<file path="config.mk">
export PLATFORM = asap7
export DESIGN_NAME = reg_access_arbiter
export DESIGN_NICKNAME = d
export VERILOG_FILES = /design/src/rtl/reg_arb_pkg.sv /design/src/rtl/arb_lock_timer.sv /design/src/rtl/reg_access_arbiter.sv
export SDC_FILE = /design/constraint.sdc
export NUM_CORES = 1
export LEC_CHECK = 0
export BUFFER_PORTS_ARGS = -buffer_cell BUFx2_ASAP7_75t_R
export CAP_MARGIN = 20
export CORE_ASPECT_RATIO = 1.75
export CORE_UTILIZATION = 31
export CORNER = BC
export DETAILED_ROUTE_END_ITERATION = 8
export PLACE_DENSITY = 0.64
export SLEW_MARGIN = 0
export SYNTH_ARGS = -nofsm -noshare
export SYNTH_HDL_FRONTEND = slang
export SYNTH_SLANG_ARGS = --single-unit
export TNS_END_PERCENT = 20
</file>
<file path="constraint.sdc">
# times in ps, capacitances in fF
create_clock -name clk -period 285 [get_ports clk]
set_clock_uncertainty 15 [all_clocks]
set_input_delay 28.5 -clock clk [delete_from_list [all_inputs] [get_ports clk]]
set_output_delay 28.5 -clock clk [all_outputs]
set_load 0.5 [all_outputs]
</file>
<file path="src/rtl/reg_arb_pkg.sv">
// Shared definitions for the register bank arbiter: default widths,
// owner state encoding, read-return tag encoding and round-robin priority.
package reg_arb_pkg;

    localparam int DEF_ADDR_W   = 8;
    localparam int DEF_DATA_W   = 8;
    localparam int DEF_LOCK_MAX = 16;

    typedef enum logic [1:0] {
        OWN_NONE     = 2'd0,
        OWN_A        = 2'd1,
        OWN_B_LOCKED = 2'd2
    } owner_e;

    typedef enum logic [1:0] {
        TAG_NONE = 2'd0,
        TAG_A    = 2'd1,
        TAG_B    = 2'd2
    } rd_tag_e;

    typedef enum logic {
        PRIO_A = 1'b0,
        PRIO_B = 1'b1
    } prio_e;

endpackage

</file>
<file path="src/rtl/arb_lock_timer.sv">
// Counts B grants issued under a lock and flags the beat that uses up the
// last allowed slot, so the owner FSM can hand the bank back to A.
module arb_lock_timer #(
    parameter  int LOCK_MAX = 16,
    localparam int CNT_W    = $clog2(LOCK_MAX + 1)
) (
    input  logic clk,
    input  logic rstn,
    input  logic count,
    input  logic clear,
    output logic lock_last
);

    logic [CNT_W-1:0] lock_cnt;

    // Lock beat counter: clear wins over count, saturates at LOCK_MAX.
    always_ff @(posedge clk or negedge rstn) begin
        if (!rstn) begin
            lock_cnt <= '0;
        end else if (clear) begin
            lock_cnt <= '0;
        end else if (count && (lock_cnt != CNT_W'(LOCK_MAX))) begin
            lock_cnt <= lock_cnt + 1'b1;
        end
    end

    assign lock_last = (lock_cnt == CNT_W'(LOCK_MAX - 1));

endmodule

</file>
<file path="src/rtl/reg_access_arbiter.sv">
// Two-master arbiter for the single-port register bank. A is the I2C slave
// controller, B the internal monitor logic. One access per cycle, round-robin
// on ties, optional B lock for atomic multi-byte updates bounded by LOCK_MAX.
module reg_access_arbiter
    import reg_arb_pkg::*;
#(
    parameter int ADDR_W   = DEF_ADDR_W,
    parameter int DATA_W   = DEF_DATA_W,
    parameter int LOCK_MAX = DEF_LOCK_MAX
) (
    input  logic              clk,
    input  logic              rstn,
    input  logic              a_req,
    input  logic              a_we,
    input  logic [ADDR_W-1:0] a_addr,
    input  logic [DATA_W-1:0] a_wdata,
    output logic              a_gnt,
    output logic              a_rvalid,
    output logic [DATA_W-1:0] a_rdata,
    output logic              a_stall,
    input  logic              b_req,
    input  logic              b_lock,
    input  logic              b_we,
    input  logic [ADDR_W-1:0] b_addr,
    input  logic [DATA_W-1:0] b_wdata,
    output logic              b_gnt,
    output logic              b_rvalid,
    output logic [DATA_W-1:0] b_rdata,
    output logic              bank_en,
    output logic              bank_we,
    output logic [ADDR_W-1:0] bank_addr,
    output logic [DATA_W-1:0] bank_wdata,
    input  logic [DATA_W-1:0] bank_rdata
);

    owner_e            owner_q, owner_d;
    prio_e             prio_q, prio_d;
    rd_tag_e           rd_tag_q, rd_tag_d;
    logic              a_win, b_win;
    logic              lock_count, lock_clear, lock_last;
    logic [DATA_W-1:0] a_rdata_q, b_rdata_q;

    arb_lock_timer #(.LOCK_MAX(LOCK_MAX)) u_lock_timer (
        .clk       (clk),
        .rstn      (rstn),
        .count     (lock_count),
        .clear     (lock_clear),
        .lock_last (lock_last)
    );

    // State register: owner, round-robin priority and read-return tag.
    always_ff @(posedge clk or negedge rstn) begin
        if (!rstn) begin
            owner_q  <= OWN_NONE;
            prio_q   <= PRIO_A;
            rd_tag_q <= TAG_NONE;
        end else begin
            owner_q  <= owner_d;
            prio_q   <= prio_d;
            rd_tag_q <= rd_tag_d;
        end
    end

    // Next state: lock entry/exit, priority flip on ties, read tag for the return.
    always_comb begin
        owner_d    = owner_q;
        prio_d     = prio_q;
        lock_count = 1'b0;
        lock_clear = 1'b0;
        rd_tag_d   = TAG_NONE;
        if (a_gnt && !a_we) begin
            rd_tag_d = TAG_A;
        end else if (b_gnt && !b_we) begin
            rd_tag_d = TAG_B;
        end
        case (owner_q)
            OWN_B_LOCKED: begin
                if (b_gnt && b_lock && !lock_last) begin
                    lock_count = 1'b1;
                end else if (b_gnt || a_gnt || !b_req) begin
                    owner_d    = OWN_NONE;
                    prio_d     = PRIO_A;
                    lock_clear = 1'b1;
                end
            end
            default: begin
                if (a_gnt && b_req) begin
                    prio_d = PRIO_B;
                end else if (b_gnt && a_req) begin
                    prio_d = PRIO_A;
                end
                if (b_gnt && b_lock) begin
                    owner_d    = OWN_B_LOCKED;
                    lock_count = 1'b1;
                end else if (a_gnt) begin
                    owner_d = OWN_A;
                end else if (b_gnt) begin
                    owner_d = OWN_NONE;
                end
            end
        endcase
    end

    // Outputs: pick the winner, gate strobes with reset, mux the bank fields.
    always_comb begin
        a_win = 1'b0;
        b_win = 1'b0;
        if (owner_q == OWN_B_LOCKED) begin
            if (b_req && (b_lock || !a_req)) begin
                b_win = 1'b1;
            end else if (a_req) begin
                a_win = 1'b1;
            end
        end else begin
            if (a_req && (!b_req || (prio_q == PRIO_A))) begin
                a_win = 1'b1;
            end else if (b_req) begin
                b_win = 1'b1;
            end
        end
        a_gnt      = a_win && rstn;
        b_gnt      = b_win && rstn;
        a_stall    = a_req && !a_gnt;
        bank_en    = a_gnt || b_gnt;
        bank_we    = a_gnt ? a_we : (b_gnt && b_we);
        bank_addr  = b_gnt ? b_addr : a_addr;
        bank_wdata = b_gnt ? b_wdata : a_wdata;
    end

    // Read data holding registers, loaded in the cycle each master's read returns.
    always_ff @(posedge clk or negedge rstn) begin
        if (!rstn) begin
            a_rdata_q <= '0;
            b_rdata_q <= '0;
        end else begin
            if (a_rvalid) begin
                a_rdata_q <= bank_rdata;
            end
            if (b_rvalid) begin
                b_rdata_q <= bank_rdata;
            end
        end
    end

    assign a_rvalid = (rd_tag_q == TAG_A);
    assign b_rvalid = (rd_tag_q == TAG_B);
    assign a_rdata  = a_rvalid ? bank_rdata : a_rdata_q;
    assign b_rdata  = b_rvalid ? bank_rdata : b_rdata_q;

endmodule

</file>
==> results of run 1 <==
==> layout make-up <==
| cell class | instances | area [µm²] |
|---|---|---|
| Clock inverter | 1 | 0.0729 |
| Sequential cell | 26 | 9.86 |
| Tie cell | 26 | 1.14 |
| Clock buffer | 3 | 0.306 |
| Inverter | 17 | 0.787 |
| Fill cell | 391 | 36.6 |
| Multi-Input combinational cell | 118 | 11.4 |
| Tap cell | 82 | 2.39 |
| Timing Repair Buffer | 110 | 8.05 |
==> stage by stage <==
step / power (W) / instances / cell area (µm²) / hold WS, ps / setup slack, ps
floorplan: 0.000333 / 192 / 23.6 / -3.40 / 67.9
global placement: 0.000407 / 355 / 31.8 / 23.5 / 33.2
detailed placement: 0.000407 / 355 / 31.8 / 23.6 / 32.8
CTS: 0.000485 / 383 / 34.0 / 3.17 / 14.6
global route: 0.000500 / 383 / 34.0 / 1.22 / 7.35
finish: 0.000483 / 383 / 34.0 / 0.503 / 13.3
==> layer usage <==
layer | global-route usage | wire length [µm] | share of wire | vias to the layer above
M1 | - | - | - | 807
M2 | 0.109 | 168 | 0.30 | 1042
M3 | 0.129 | 273 | 0.50 | 142
M4 | 0.0444 | 83 | 0.15 | 26
M5 | 0.0295 | 26 | 0.047 | 0
M6 | 0 | 0 | 0 | 0
M7 | 0 | 0 | 0 | -
==> critical path, cell delays in order, from the launching register on <==
cell	delay [ps]
DFFASRHQNx1	59
INVx1	13
OR4x1	35
NAND2x2	13
INVx3	14
AND2x2	20
AO21x1	15
BUFx2	13
==> sequential cells by signal (all words and copies together) (netlist names) <==
signal	flops
a_rdata_q	8
rd_tag_q	2
b_rdata_q	8
u_lock_timer.lock_cnt	5
owner_q	2
prio_q	1
==> how the worst max path moves through the flow <==
stage	end	slack, ps	cells past startpoint
3_5_place_dp	bank_wdata[3]	33	7
5_1_grt	bank_wdata[6]	7	7
4_1_cts	bank_wdata[6]	15	7
6_report	bank_wdata[0]	13	7
3_3_place_gp	bank_wdata[5]	33	7
2_1_floorplan	bank_addr[5]	68	7
==> kinds of logic after synthesis <==
group,share of synthesized area
compound gates,0.250
simple gates,0.255
flops,0.438
other cells,0.00194
buf+inv,0.0544
==> report_power, final <==
part,switching [W],total (W),leakage (nW),internal [W]
clock network,0.0000434,0.0000709,0.277,0.0000274
registers,0.0000313,0.000205,3.02,0.000174
logic,0.0000823,0.000207,13.9,0.000124
==> cell usage after synthesis <==
library cell	number	area [µm²]
BUFx6f	1	0.146
OR2x2	2	0.175
NAND2x2	1	0.146
OR3x1	1	0.0875
AO221x1	1	0.146
TIEHIx1	1	0.0437
OAI21x1	1	0.117
INVx3	1	0.0729
AND5x1	1	0.117
AOI21x1	2	0.233
AO21x1	24	2.10
OR4x1	1	0.102
OA21x2	19	1.94
INVx2	1	0.0583
OR3x4	1	0.131
AO31x2	1	0.233
AND2x2	22	1.92
AND4x1	3	0.306
OA211x2	3	0.350
AO32x1	3	0.350
AND3x1	3	0.262
INVx1	15	0.656
OR4x2	1	0.117
NAND2x1	22	1.92
DFFASRHQNx1	26	9.86
NOR2x1	4	0.350
OR3x2	1	0.102
AO221x2	1	0.160
BUFx2	4	0.292
==> repair_timing <==
| action | in CTS | in global routing |
|---|---|---|
| endpoints found under the setup margin | 16 | 0 |
| hold buffers | 23 | 0 |
| endpoints found under the hold margin | 44 | 0 |
| setup buffers | 1 | 0 |
==> run summary, run 1 <==
The run gives 0.319 as the starting density of the core. The logs give 349 for the final layout net count and 0 for the overflow left after global routing. The min-delay analysis places its worst path in the category input pin to asynchronous set/reset pin. The end of the worst register-to-register path was u_lock_timer.lock_cnt[1]. The final core utilization is 0.482, and the total iterations of the first detailed-routing run is 4. Setup repair after global routing left no endpoint under its margin. The shortest clock period the worst path allows after layout works out to 272 ps. Of all nets on the critical path, the largest fanout is 17. The part of the Yosys area used for sequential elements was 0.438; the synthesized cell area was 22.5 µm².

In the synthesized netlist, the number of instances is 167. The total routing usage reported by global routing was 0.0632. First-pass GRT wire length: 900 µm.

The critical path startpoint is owner_q[0]. The yosys synthesis warning count was 1; the post-route antenna net violation count was 0. For the number of buffers on the longest clock path, the log shows 2.

Routability-driven placement finished with a final weighted congestion of 0.568. The logs give 2017 for the via count of the routed design and 41 for the cell row count. The setup TNS is 0 ps. The worst-margin pin slew was 113 ps. The share of post-route cells with drive strength above 1 works out to 0.558. Count of cells along the worst register-to-register path: 5. In this run the critical register-to-register path is launched from u_lock_timer.lock_cnt[0]. The number of synthesized register bits is 26. The average wire per standard cell is 1.44 µm, and the power per cell area is 14200 nW/µm². The detailed router finished its first iteration with 27 violations. Largest net degree at the start of global routing: 32. Across all register-to-register paths, the minimum setup slack is 66 ps.

Clock tree synthesis inserted a total of 3 buffers. The logs give 70.5 µm² for the area inside the core boundary and 29 for the number of unique standard cell types used by synthesis. The repair_antennas step left the layout with diodes totalling 0. STA classifies the critical path endpoint as a primary output. Number of levels in the clock H-tree: 1.

Routed via count divided by cell count: 5.27. The run gives 41 ps as the worst-skew pair later-pin latency. Timing would allow up to 3680 MHz.

The flow ran to the end, and the final reports show no timing, DRC or antenna violations. The area growth from synthesis to layout is 51.0%. The static leakage came out at 17.2 nW. The die covers 112 µm². Count of buffers from port buffering: 85. For the worst setup path, the data required time is 242 ps. In this run the vertical extent of the chip is 13.3 µm.

In this run, post-CTS repair resized a total of 0 instances. For the worst setup path, the data arrival time is 228 ps. The synthesized area divided by synthesized cell count was 0.135 µm².

After clock tree synthesis, the clock-pin slew on the worst setup and hold paths is 21 ps. The final max-slew violation count is 0. The final layout contains routed wiring with a total length of 551 µm. Commonest non-fill, non-tap cell in the layout: BUFx2.

Across the VDD grid, the largest voltage drop is 3940 µV. The die is 8.44 µm wide. The tools report the total I/O pin count as 86. The hold violation total from the final report is 0, and the half-perimeter wire length after placement is 438 µm. The setup violation total in the final timing report came out at 0. Post-detailed-route DRC marker count: 0.

The kind of launch point of the worst setup path was a flop. Leaving out fill and tap cells, the most frequent cells in the layout are BUFx2, DFFASRHQNx1, TIEHIx1. TritonCTS built the clock tree. The via count of the first global-routing pass came out at 1987. The share of the cycle needed by the critical path after routing is 0.953, and the relative max-transition margin is 0.647. The cell sitting at the root of the clock tree is a BUFx4.

Clock tree synthesis found a total of 26 sinks. Max-cap violations in this run came to 0. The critical path in this run is classified as flop to primary output.
Power figures use the tool's default switching activity.
==> inputs of run 2 (changes only) <==
CORE_ASPECT_RATIO = not set   (was 1.75)
TNS_END_PERCENT = 30   (was 20)
clock period = 270 ps   (was 285 ps; I/O delays follow)
==> run summary, run 2 (synthesis results as in run 1) <==
The run finished with clean final reports. The routed via count divided by cell count was 5.74 (+9.0%). Uppermost layer routed: M5. The number of buffers on the longest clock path is 2 (unchanged), and the final cell area excluding filler cells is 33.7 µm² (-0.82%).

The cell sitting at the root of the clock tree is a BUFx2. The hold violation total from the final report was 0 (unchanged). The relative max-transition margin is 0.655 (+0.00800), and the area inside the core boundary is 71.0 µm² (+0.60%). The post-detailed-routing wire length is 548 µm (-0.54%), and the die boundary width is 10.5 µm (+25%). The logs give 111 µm² (-1.2%) for the die outline area and 86 (unchanged) for the total I/O pin count. Share of post-route cells with drive strength above 1: 0.566 (+0.00765).

The switching part of the total power is 0.325 (about the same). Leaving out fill and tap cells, the most frequent cell in the layout is BUFx2. The number of cells traversed by the worst hold path was 3. The tools report the placed cell area as 31.4 µm² (-1.4%). STA classifies the critical path endpoint as a primary output.

Area added between synthesis and finish: 49.8%. In the layout the commonest cells are BUFx2, DFFASRHQNx1, TIEHIx1. The TritonCTS buffer count came out at 3 (unchanged). The length of routed M4 wiring came out at 58 µm (-30%). The static leakage came out at 17.5 nW (+1.7%).

Post-route worst hold slack: 1.83 ps (+1.32 ps). The average wire per standard cell is 1.50 µm (+4.1%). The last weighted congestion value of the routability-driven placer was 0.543 (-4.3%); the routed length on M2 was 199 µm (+18%). The count of cells along the worst register-to-register path is 5 (unchanged). The die boundary height came out at 10.5 µm (-21%). The power per cell area is 14800 nW/µm² (+4.2%). Share of power burned in combinational logic: 0.455 (+0.027). The setup TNS is 0 ps (unchanged). The portion of total power attributed to sequential cells is 0.431 (+0.006), and the internal power consumption is 0.000337 W (+3.4%).

The reported net switching power came out at 0.000162 W (+3.4%). The sink count of the clock tree was 26 (unchanged); the count of placed standard cells in the final layout, fillers left out was 366 (-4.4%). The tightest min-delay check is of the input pin to flop type. For the worst-skew pair later-pin latency, the log shows 36 ps (-5 ps). The half-perimeter wire length after placement was 428 µm (-2.1%); the clock slew at the register clock pins of the worst setup and hold paths was 31 ps (+10 ps). Setup repair after global routing could not meet its margin everywhere. Cell count after placement: 336 (-5.4%). The largest registers in the layout are a_rdata_q (8), b_rdata_q (8), u_lock_timer.lock_cnt (5). For the finished layout, the period the worst path requires is 264 ps. The kind of launch point of the worst setup path was a flop. The via count of the first global-routing pass came out at 1983 (-0.20%). The logs give 222 ps (-6 ps) for the data arrival time at the worst-slack endpoint and 353 (+1.1%) for the final layout net count.

The starting density of the core was 0.317 (-0.00190). The total routing usage reported by global routing is 0.0578 (-0.00533). For the final max-slew violation count, the log shows 0 (unchanged). In this run the critical register-to-register path is launched from u_lock_timer.lock_cnt[0]. Critical path startpoint: owner_q[0]. The logs give 52 ps (-14 ps) for the reg-to-reg setup timing slack and 0 (unchanged) for the overflow left after global routing. The logs give 20 (-38%) for the largest net degree at the start of global routing and 250 µm (-8.4%) for the M3 routed wirelength. The total iterations of the first detailed-routing run was 3 (-1); the share of power burned in the clock network was 0.113 (-0.034).

Hold path startpoint: bank_rdata[3]. The logs give 38 (+41%) for the number of DRC markers in iteration 0 and 3780 MHz for the highest attainable clock frequency. The logs give 0 (unchanged) for the number of violations of the max-capacitance limit and 0 (unchanged) for the post-route antenna net violation count. The worst vdd rail ir drop came out at 2730 µV (-31%). TritonCTS built the clock tree. The tools report the area used by multi-input combinational logic as 11.4 µm² (+0.13%).

The total area of sequential cells is 9.86 µm² (unchanged). The number of filler instances in the final layout is 412 (+5.4%). The run gives 228 ps (-13 ps) as the required time of the critical path.

The largest fanout of any net on the critical path came out at 8 (-9). The share of the cycle needed by the critical path after routing was 0.979. For the via count of the routed design, the log shows 2100 (+4.1%). The setup path with the least slack is of type flop to primary output.

The diode insertion count for antenna repair is 0 (unchanged). The worst-margin pin slew was 110 ps (-2.56 ps). The number of levels in the clock H-tree was 1 (unchanged); the post-detailed-route DRC marker count was 0 (unchanged).

The tools report the cell row count as 31 (-24%). The tools report the setup violation total in the final timing report as 0 (unchanged). The tools report the first-pass GRT wire length as 856 µm (-4.9%). The count of buffers from port buffering is 85 (unchanged).
## run 2: layout make-up
cell class / instances / share of cell area
Tap cell: 62 / 0.0537
Tie cell: 26 / 0.0338
Multi-Input combinational cell: 118 / 0.338
Timing Repair Buffer: 113 / 0.250
Inverter: 17 / 0.0238
Sequential cell: 26 / 0.293
Timing Repair inverter: 1 / 0.00216
Clock buffer: 3 / 0.00649
## run 2: final timing paths
check                                            to
setup / recovery                       bank_addr[0]
max in group asynchronous              a_rdata_q[1]
setup reg to reg           u_lock_timer.lock_cnt[1]
hold / removal                         b_rdata_q[3]
min in group asynchronous                    prio_q
hold reg to reg                        b_rdata_q[3]
## run 2: power groups by stage
stage	Sequential, W	Combinational [W]	Clock (W)
2_1_floorplan	0.000217	0.000134	0
3_3_place_gp	0.000219	0.000210	0
3_5_place_dp	0.000220	0.000211	0
4_1_cts	0.000216	0.000216	0.0000587
5_1_grt	0.000218	0.000239	0.0000617
6_report	0.000215	0.000227	0.0000565
## run 2: worst max-delay path, cell delays in order, from the launching register on
cell         delay (ps)
DFFASRHQNx1          61
INVx1                13
OR4x1                35
NAND2x2              19
INVx3                12
AND2x2               16
AO21x1               15
BUFx2                13
## run 2: repair_timing
item | CTS | global route
endpoints found under the setup margin | 0 | 16
resized for setup | 0 | 4
setup buffers | 0 | 4
endpoints found under the hold margin | 30 | 13
hold buffers | 15 | 7
## run 2: stage by stage
stage          worst slack [ps]  power (W)  utilization
2_1_floorplan              54.4   0.000351            -
3_3_place_gp               46.8   0.000429        0.442
3_5_place_dp               45.7   0.000431        0.442
4_1_cts                   0.307   0.000491        0.461
5_1_grt                   -2.50   0.000518        0.475
6_report                   5.62   0.000499        0.475
## run 2: routing by layer
metal  vias to the layer above  GRT usage
M7                           -          0
M6                           0          0
M5                           0     0.0229
M4                          55     0.0316
M3                         136      0.109
M2                        1095      0.121
M1                         814          -
==> inputs of run 3 (changes only) <==
CORE_MARGIN = 1.2   (was not set)
==> run summary, run 3 (synthesis results as in run 1) <==
The first-pass GRT wire length was 912 µm (+6.5%); the total iterations of the first detailed-routing run was 3 (unchanged). TritonCTS built the clock tree. Startpoint of the most critical register-to-register path: u_lock_timer.lock_cnt[0]. Leaving out fill and tap cells, the most frequent cells in the layout are BUFx2, DFFASRHQNx1, TIEHIx1. The post-detailed-routing wire length is 562 µm (+2.6%), and the number of filler instances in the final layout is 386 (-6.3%).

The run gives 2083 (-0.81%) as the via count of the routed design. The tools report the hold violation total from the final report as 0 (unchanged). The post-detailed-route DRC marker count came out at 0 (unchanged). The run gives 3650 µV (+34%) as the worst vdd rail ir drop. The clock slew at the register clock pins of the worst setup and hold paths works out to 31 ps (about the same). Following the worst setup path forward leads to its endpoint at bank_addr[1].

Half-perimeter wire length after placement: 445 µm (+4.0%). The cell class contributing the biggest share of worst-path delay was flip-flops. The worst-skew pair later-pin latency is 36 ps (about the same), and the routed via count divided by cell count is 5.64 (-1.6%).

The tools report the data arrival time at the worst-slack endpoint as 217 ps (-5 ps). The run gives 1.68 ps (-0.148 ps) as the post-route worst hold slack. The total buffers and inverters traversed by the critical path works out to 3 (unchanged). In this run the worst setup path begins at owner_q[1]. The run finished with clean final reports. The setup violation total in the final timing report was 0 (unchanged). The run gives 357 (+1.1%) as the final layout net count.

The tools report the critical path capture point type as a primary output. The min-delay analysis places its worst path in the category input pin to flop. The commonest non-fill, non-tap cell in the layout is BUFx2. The tools report the cell row count as 30 (-3.2%).

The last weighted congestion value of the routability-driven placer is 0.514 (-5.4%), and the die boundary height is 10.9 µm (+3.8%). The worst-margin pin slew is 109 ps (-1.56 ps). For the via count of the first global-routing pass, the log shows 1991 (+0.40%).

The required time of the critical path was 228 ps (about the same); the final core utilization was 0.500 (+0.0247). Average wire per standard cell: 1.52 µm (+1.7%). The largest stage delay on the critical path was 53 ps (-8 ps). The largest registers in the layout are a_rdata_q (8), b_rdata_q (8), u_lock_timer.lock_cnt (5).

The tools report the kind of launch point of the worst setup path as a flop. Setup repair after global routing left no endpoint under its margin. Diode insertion count for antenna repair: 0 (unchanged). Die boundary width: 10.9 µm (+3.8%). The logs give 51 ps (about the same) for the reg-to-reg setup timing slack and 3860 MHz (+2.0%) for the highest attainable clock frequency. Relative max-transition margin: 0.660 (+0.00486). The post-layout total power came out at 0.000517 W (+3.5%). The starting density of the core was 0.330 (+0.0127); the count of cells along the worst register-to-register path was 5 (unchanged).

For the TritonCTS buffer count, the log shows 3 (unchanged). The static leakage came out at 17.8 nW (+1.7%). The category of the critical setup timing path is flop to primary output. The largest net degree at the start of global routing is 27 (+35%).

The endpoint identified for the worst register-to-register timing path is u_lock_timer.lock_cnt[1]. The shortest clock period the worst path allows after layout was 259 ps (-5.06 ps); the area added between synthesis and finish was 51.5%. Sink count of the clock tree: 26 (unchanged). The tools report the area inside the core boundary as 68.2 µm² (-3.8%).

The signal on the critical path passes through INVx2, AO21x2, AND3x1, NAND2x2, INVx4, AND2x2, AO21x1, BUFx2. The die outline area was 119 µm² (+7.8%). The share of post-route cells with drive strength above 1 is 0.573 (+0.00703). The share of the cycle needed by the critical path after routing works out to 0.960 (-0.0187). The slowest stage of the critical path is the DFFASRHQNx1 cell. The number of levels in the clock H-tree is 1 (unchanged). The number of buffers on the longest clock path was 2 (unchanged). The critical path depth was 8 (+1); the total routing usage reported by global routing was 0.0570 (-0.000808).

The final max-slew violation count was 0 (unchanged); the largest fanout of any net on the critical path was 17 (+9). For the overflow left after global routing, the log shows 0 (unchanged). The power per cell area is 15200 nW/µm² (+2.3%), and the setup TNS is 0 ps (unchanged). The tools report the total I/O pin count as 86 (unchanged). CTS placed an instance of BUFx2 at the clock tree root. Count of buffers from port buffering: 85 (unchanged).

The number of DRC markers in iteration 0 was 42 (+11%); the post-route antenna net violation count was 0 (unchanged). Number of violations of the max-capacitance limit: 0 (unchanged).
==> run 3: cell count changes in the layout (fill, tap and decap cells not counted) <==
cell and delta:
INVx3 -1, AND3x2 -1, BUFx8 +1, AND3x1 +1, AO21x1 -1, BUFx2 +6
AO21x2 +1, BUFx3 -1
==> run 3: per-stage QoR <==
stage                     instance area (µm²)  std cells  setup WS, ps
after detailed placement                 31.3        334          49.0
after global placement                   31.3        334          49.0
after CTS                                33.3        361          3.25
after floorplan                          23.6        192          54.4
after global routing                     34.1        369          1.65
final                                    34.1        369          10.7
==> run 3: report_power, final <==
| group | switching, W | internal, W | leakage, nW |
|---|---|---|---|
| clock | 0.0000423 | 0.0000319 | 0.283 |
| combinational | 0.0000903 | 0.000138 | 14.5 |
| sequential | 0.0000302 | 0.000183 | 3.02 |
| total | 0.000163 | 0.000354 | 17.8 |
==> run 3: worst min-delay path by stage <==
stage | start | end | slack [ps] | depth (start not counted)
finish | a_we | rd_tag_q[0] | 2 | 4
CTS | bank_rdata[2] | a_rdata_q[2] | 0.005 | 3
global placement | rstn | owner_q[1] | 18 | 1
detailed placement | rstn | owner_q[1] | 18 | 1
floorplan | rstn | a_rdata_q[0] | -5 | 0
global route | a_we | rd_tag_q[0] | 0.5 | 4
==> run 3: worst min-delay path: cells and delay by family <==
family,cells,cell delay (ps)
AND/OR/NAND/NOR,1,7
buffers and inverters,3,34
==> run 3: layout make-up <==
class / count / area (µm²) / share of cell area
Tap cell: 60 / 1.75 / 0.0513
Clock buffer: 4 / 0.394 / 0.0115
Inverter: 17 / 0.802 / 0.0235
Timing Repair Buffer: 118 / 8.76 / 0.257
Sequential cell: 26 / 9.86 / 0.289
Tie cell: 26 / 1.14 / 0.0334
Multi-Input combinational cell: 118 / 11.4 / 0.334
==> run 3: repair_timing <==
item | 4_1_cts | 5_1_grt
hold buffers | 23 | 5
setup buffers | 0 | 3
gates resized for setup | 0 | 3
hold endpoints to repair | 20 | 8
endpoints found under the setup margin | 0 | 16
==> run 3: routing by layer <==
layer	up-vias	wire (µm)	global-route usage
M3	134	247	0.105
M7	-	0	0
M5	0	59	0.0344
M2	1072	206	0.123
M6	0	0	0
M1	823	-	-
M4	54	49	0.0193
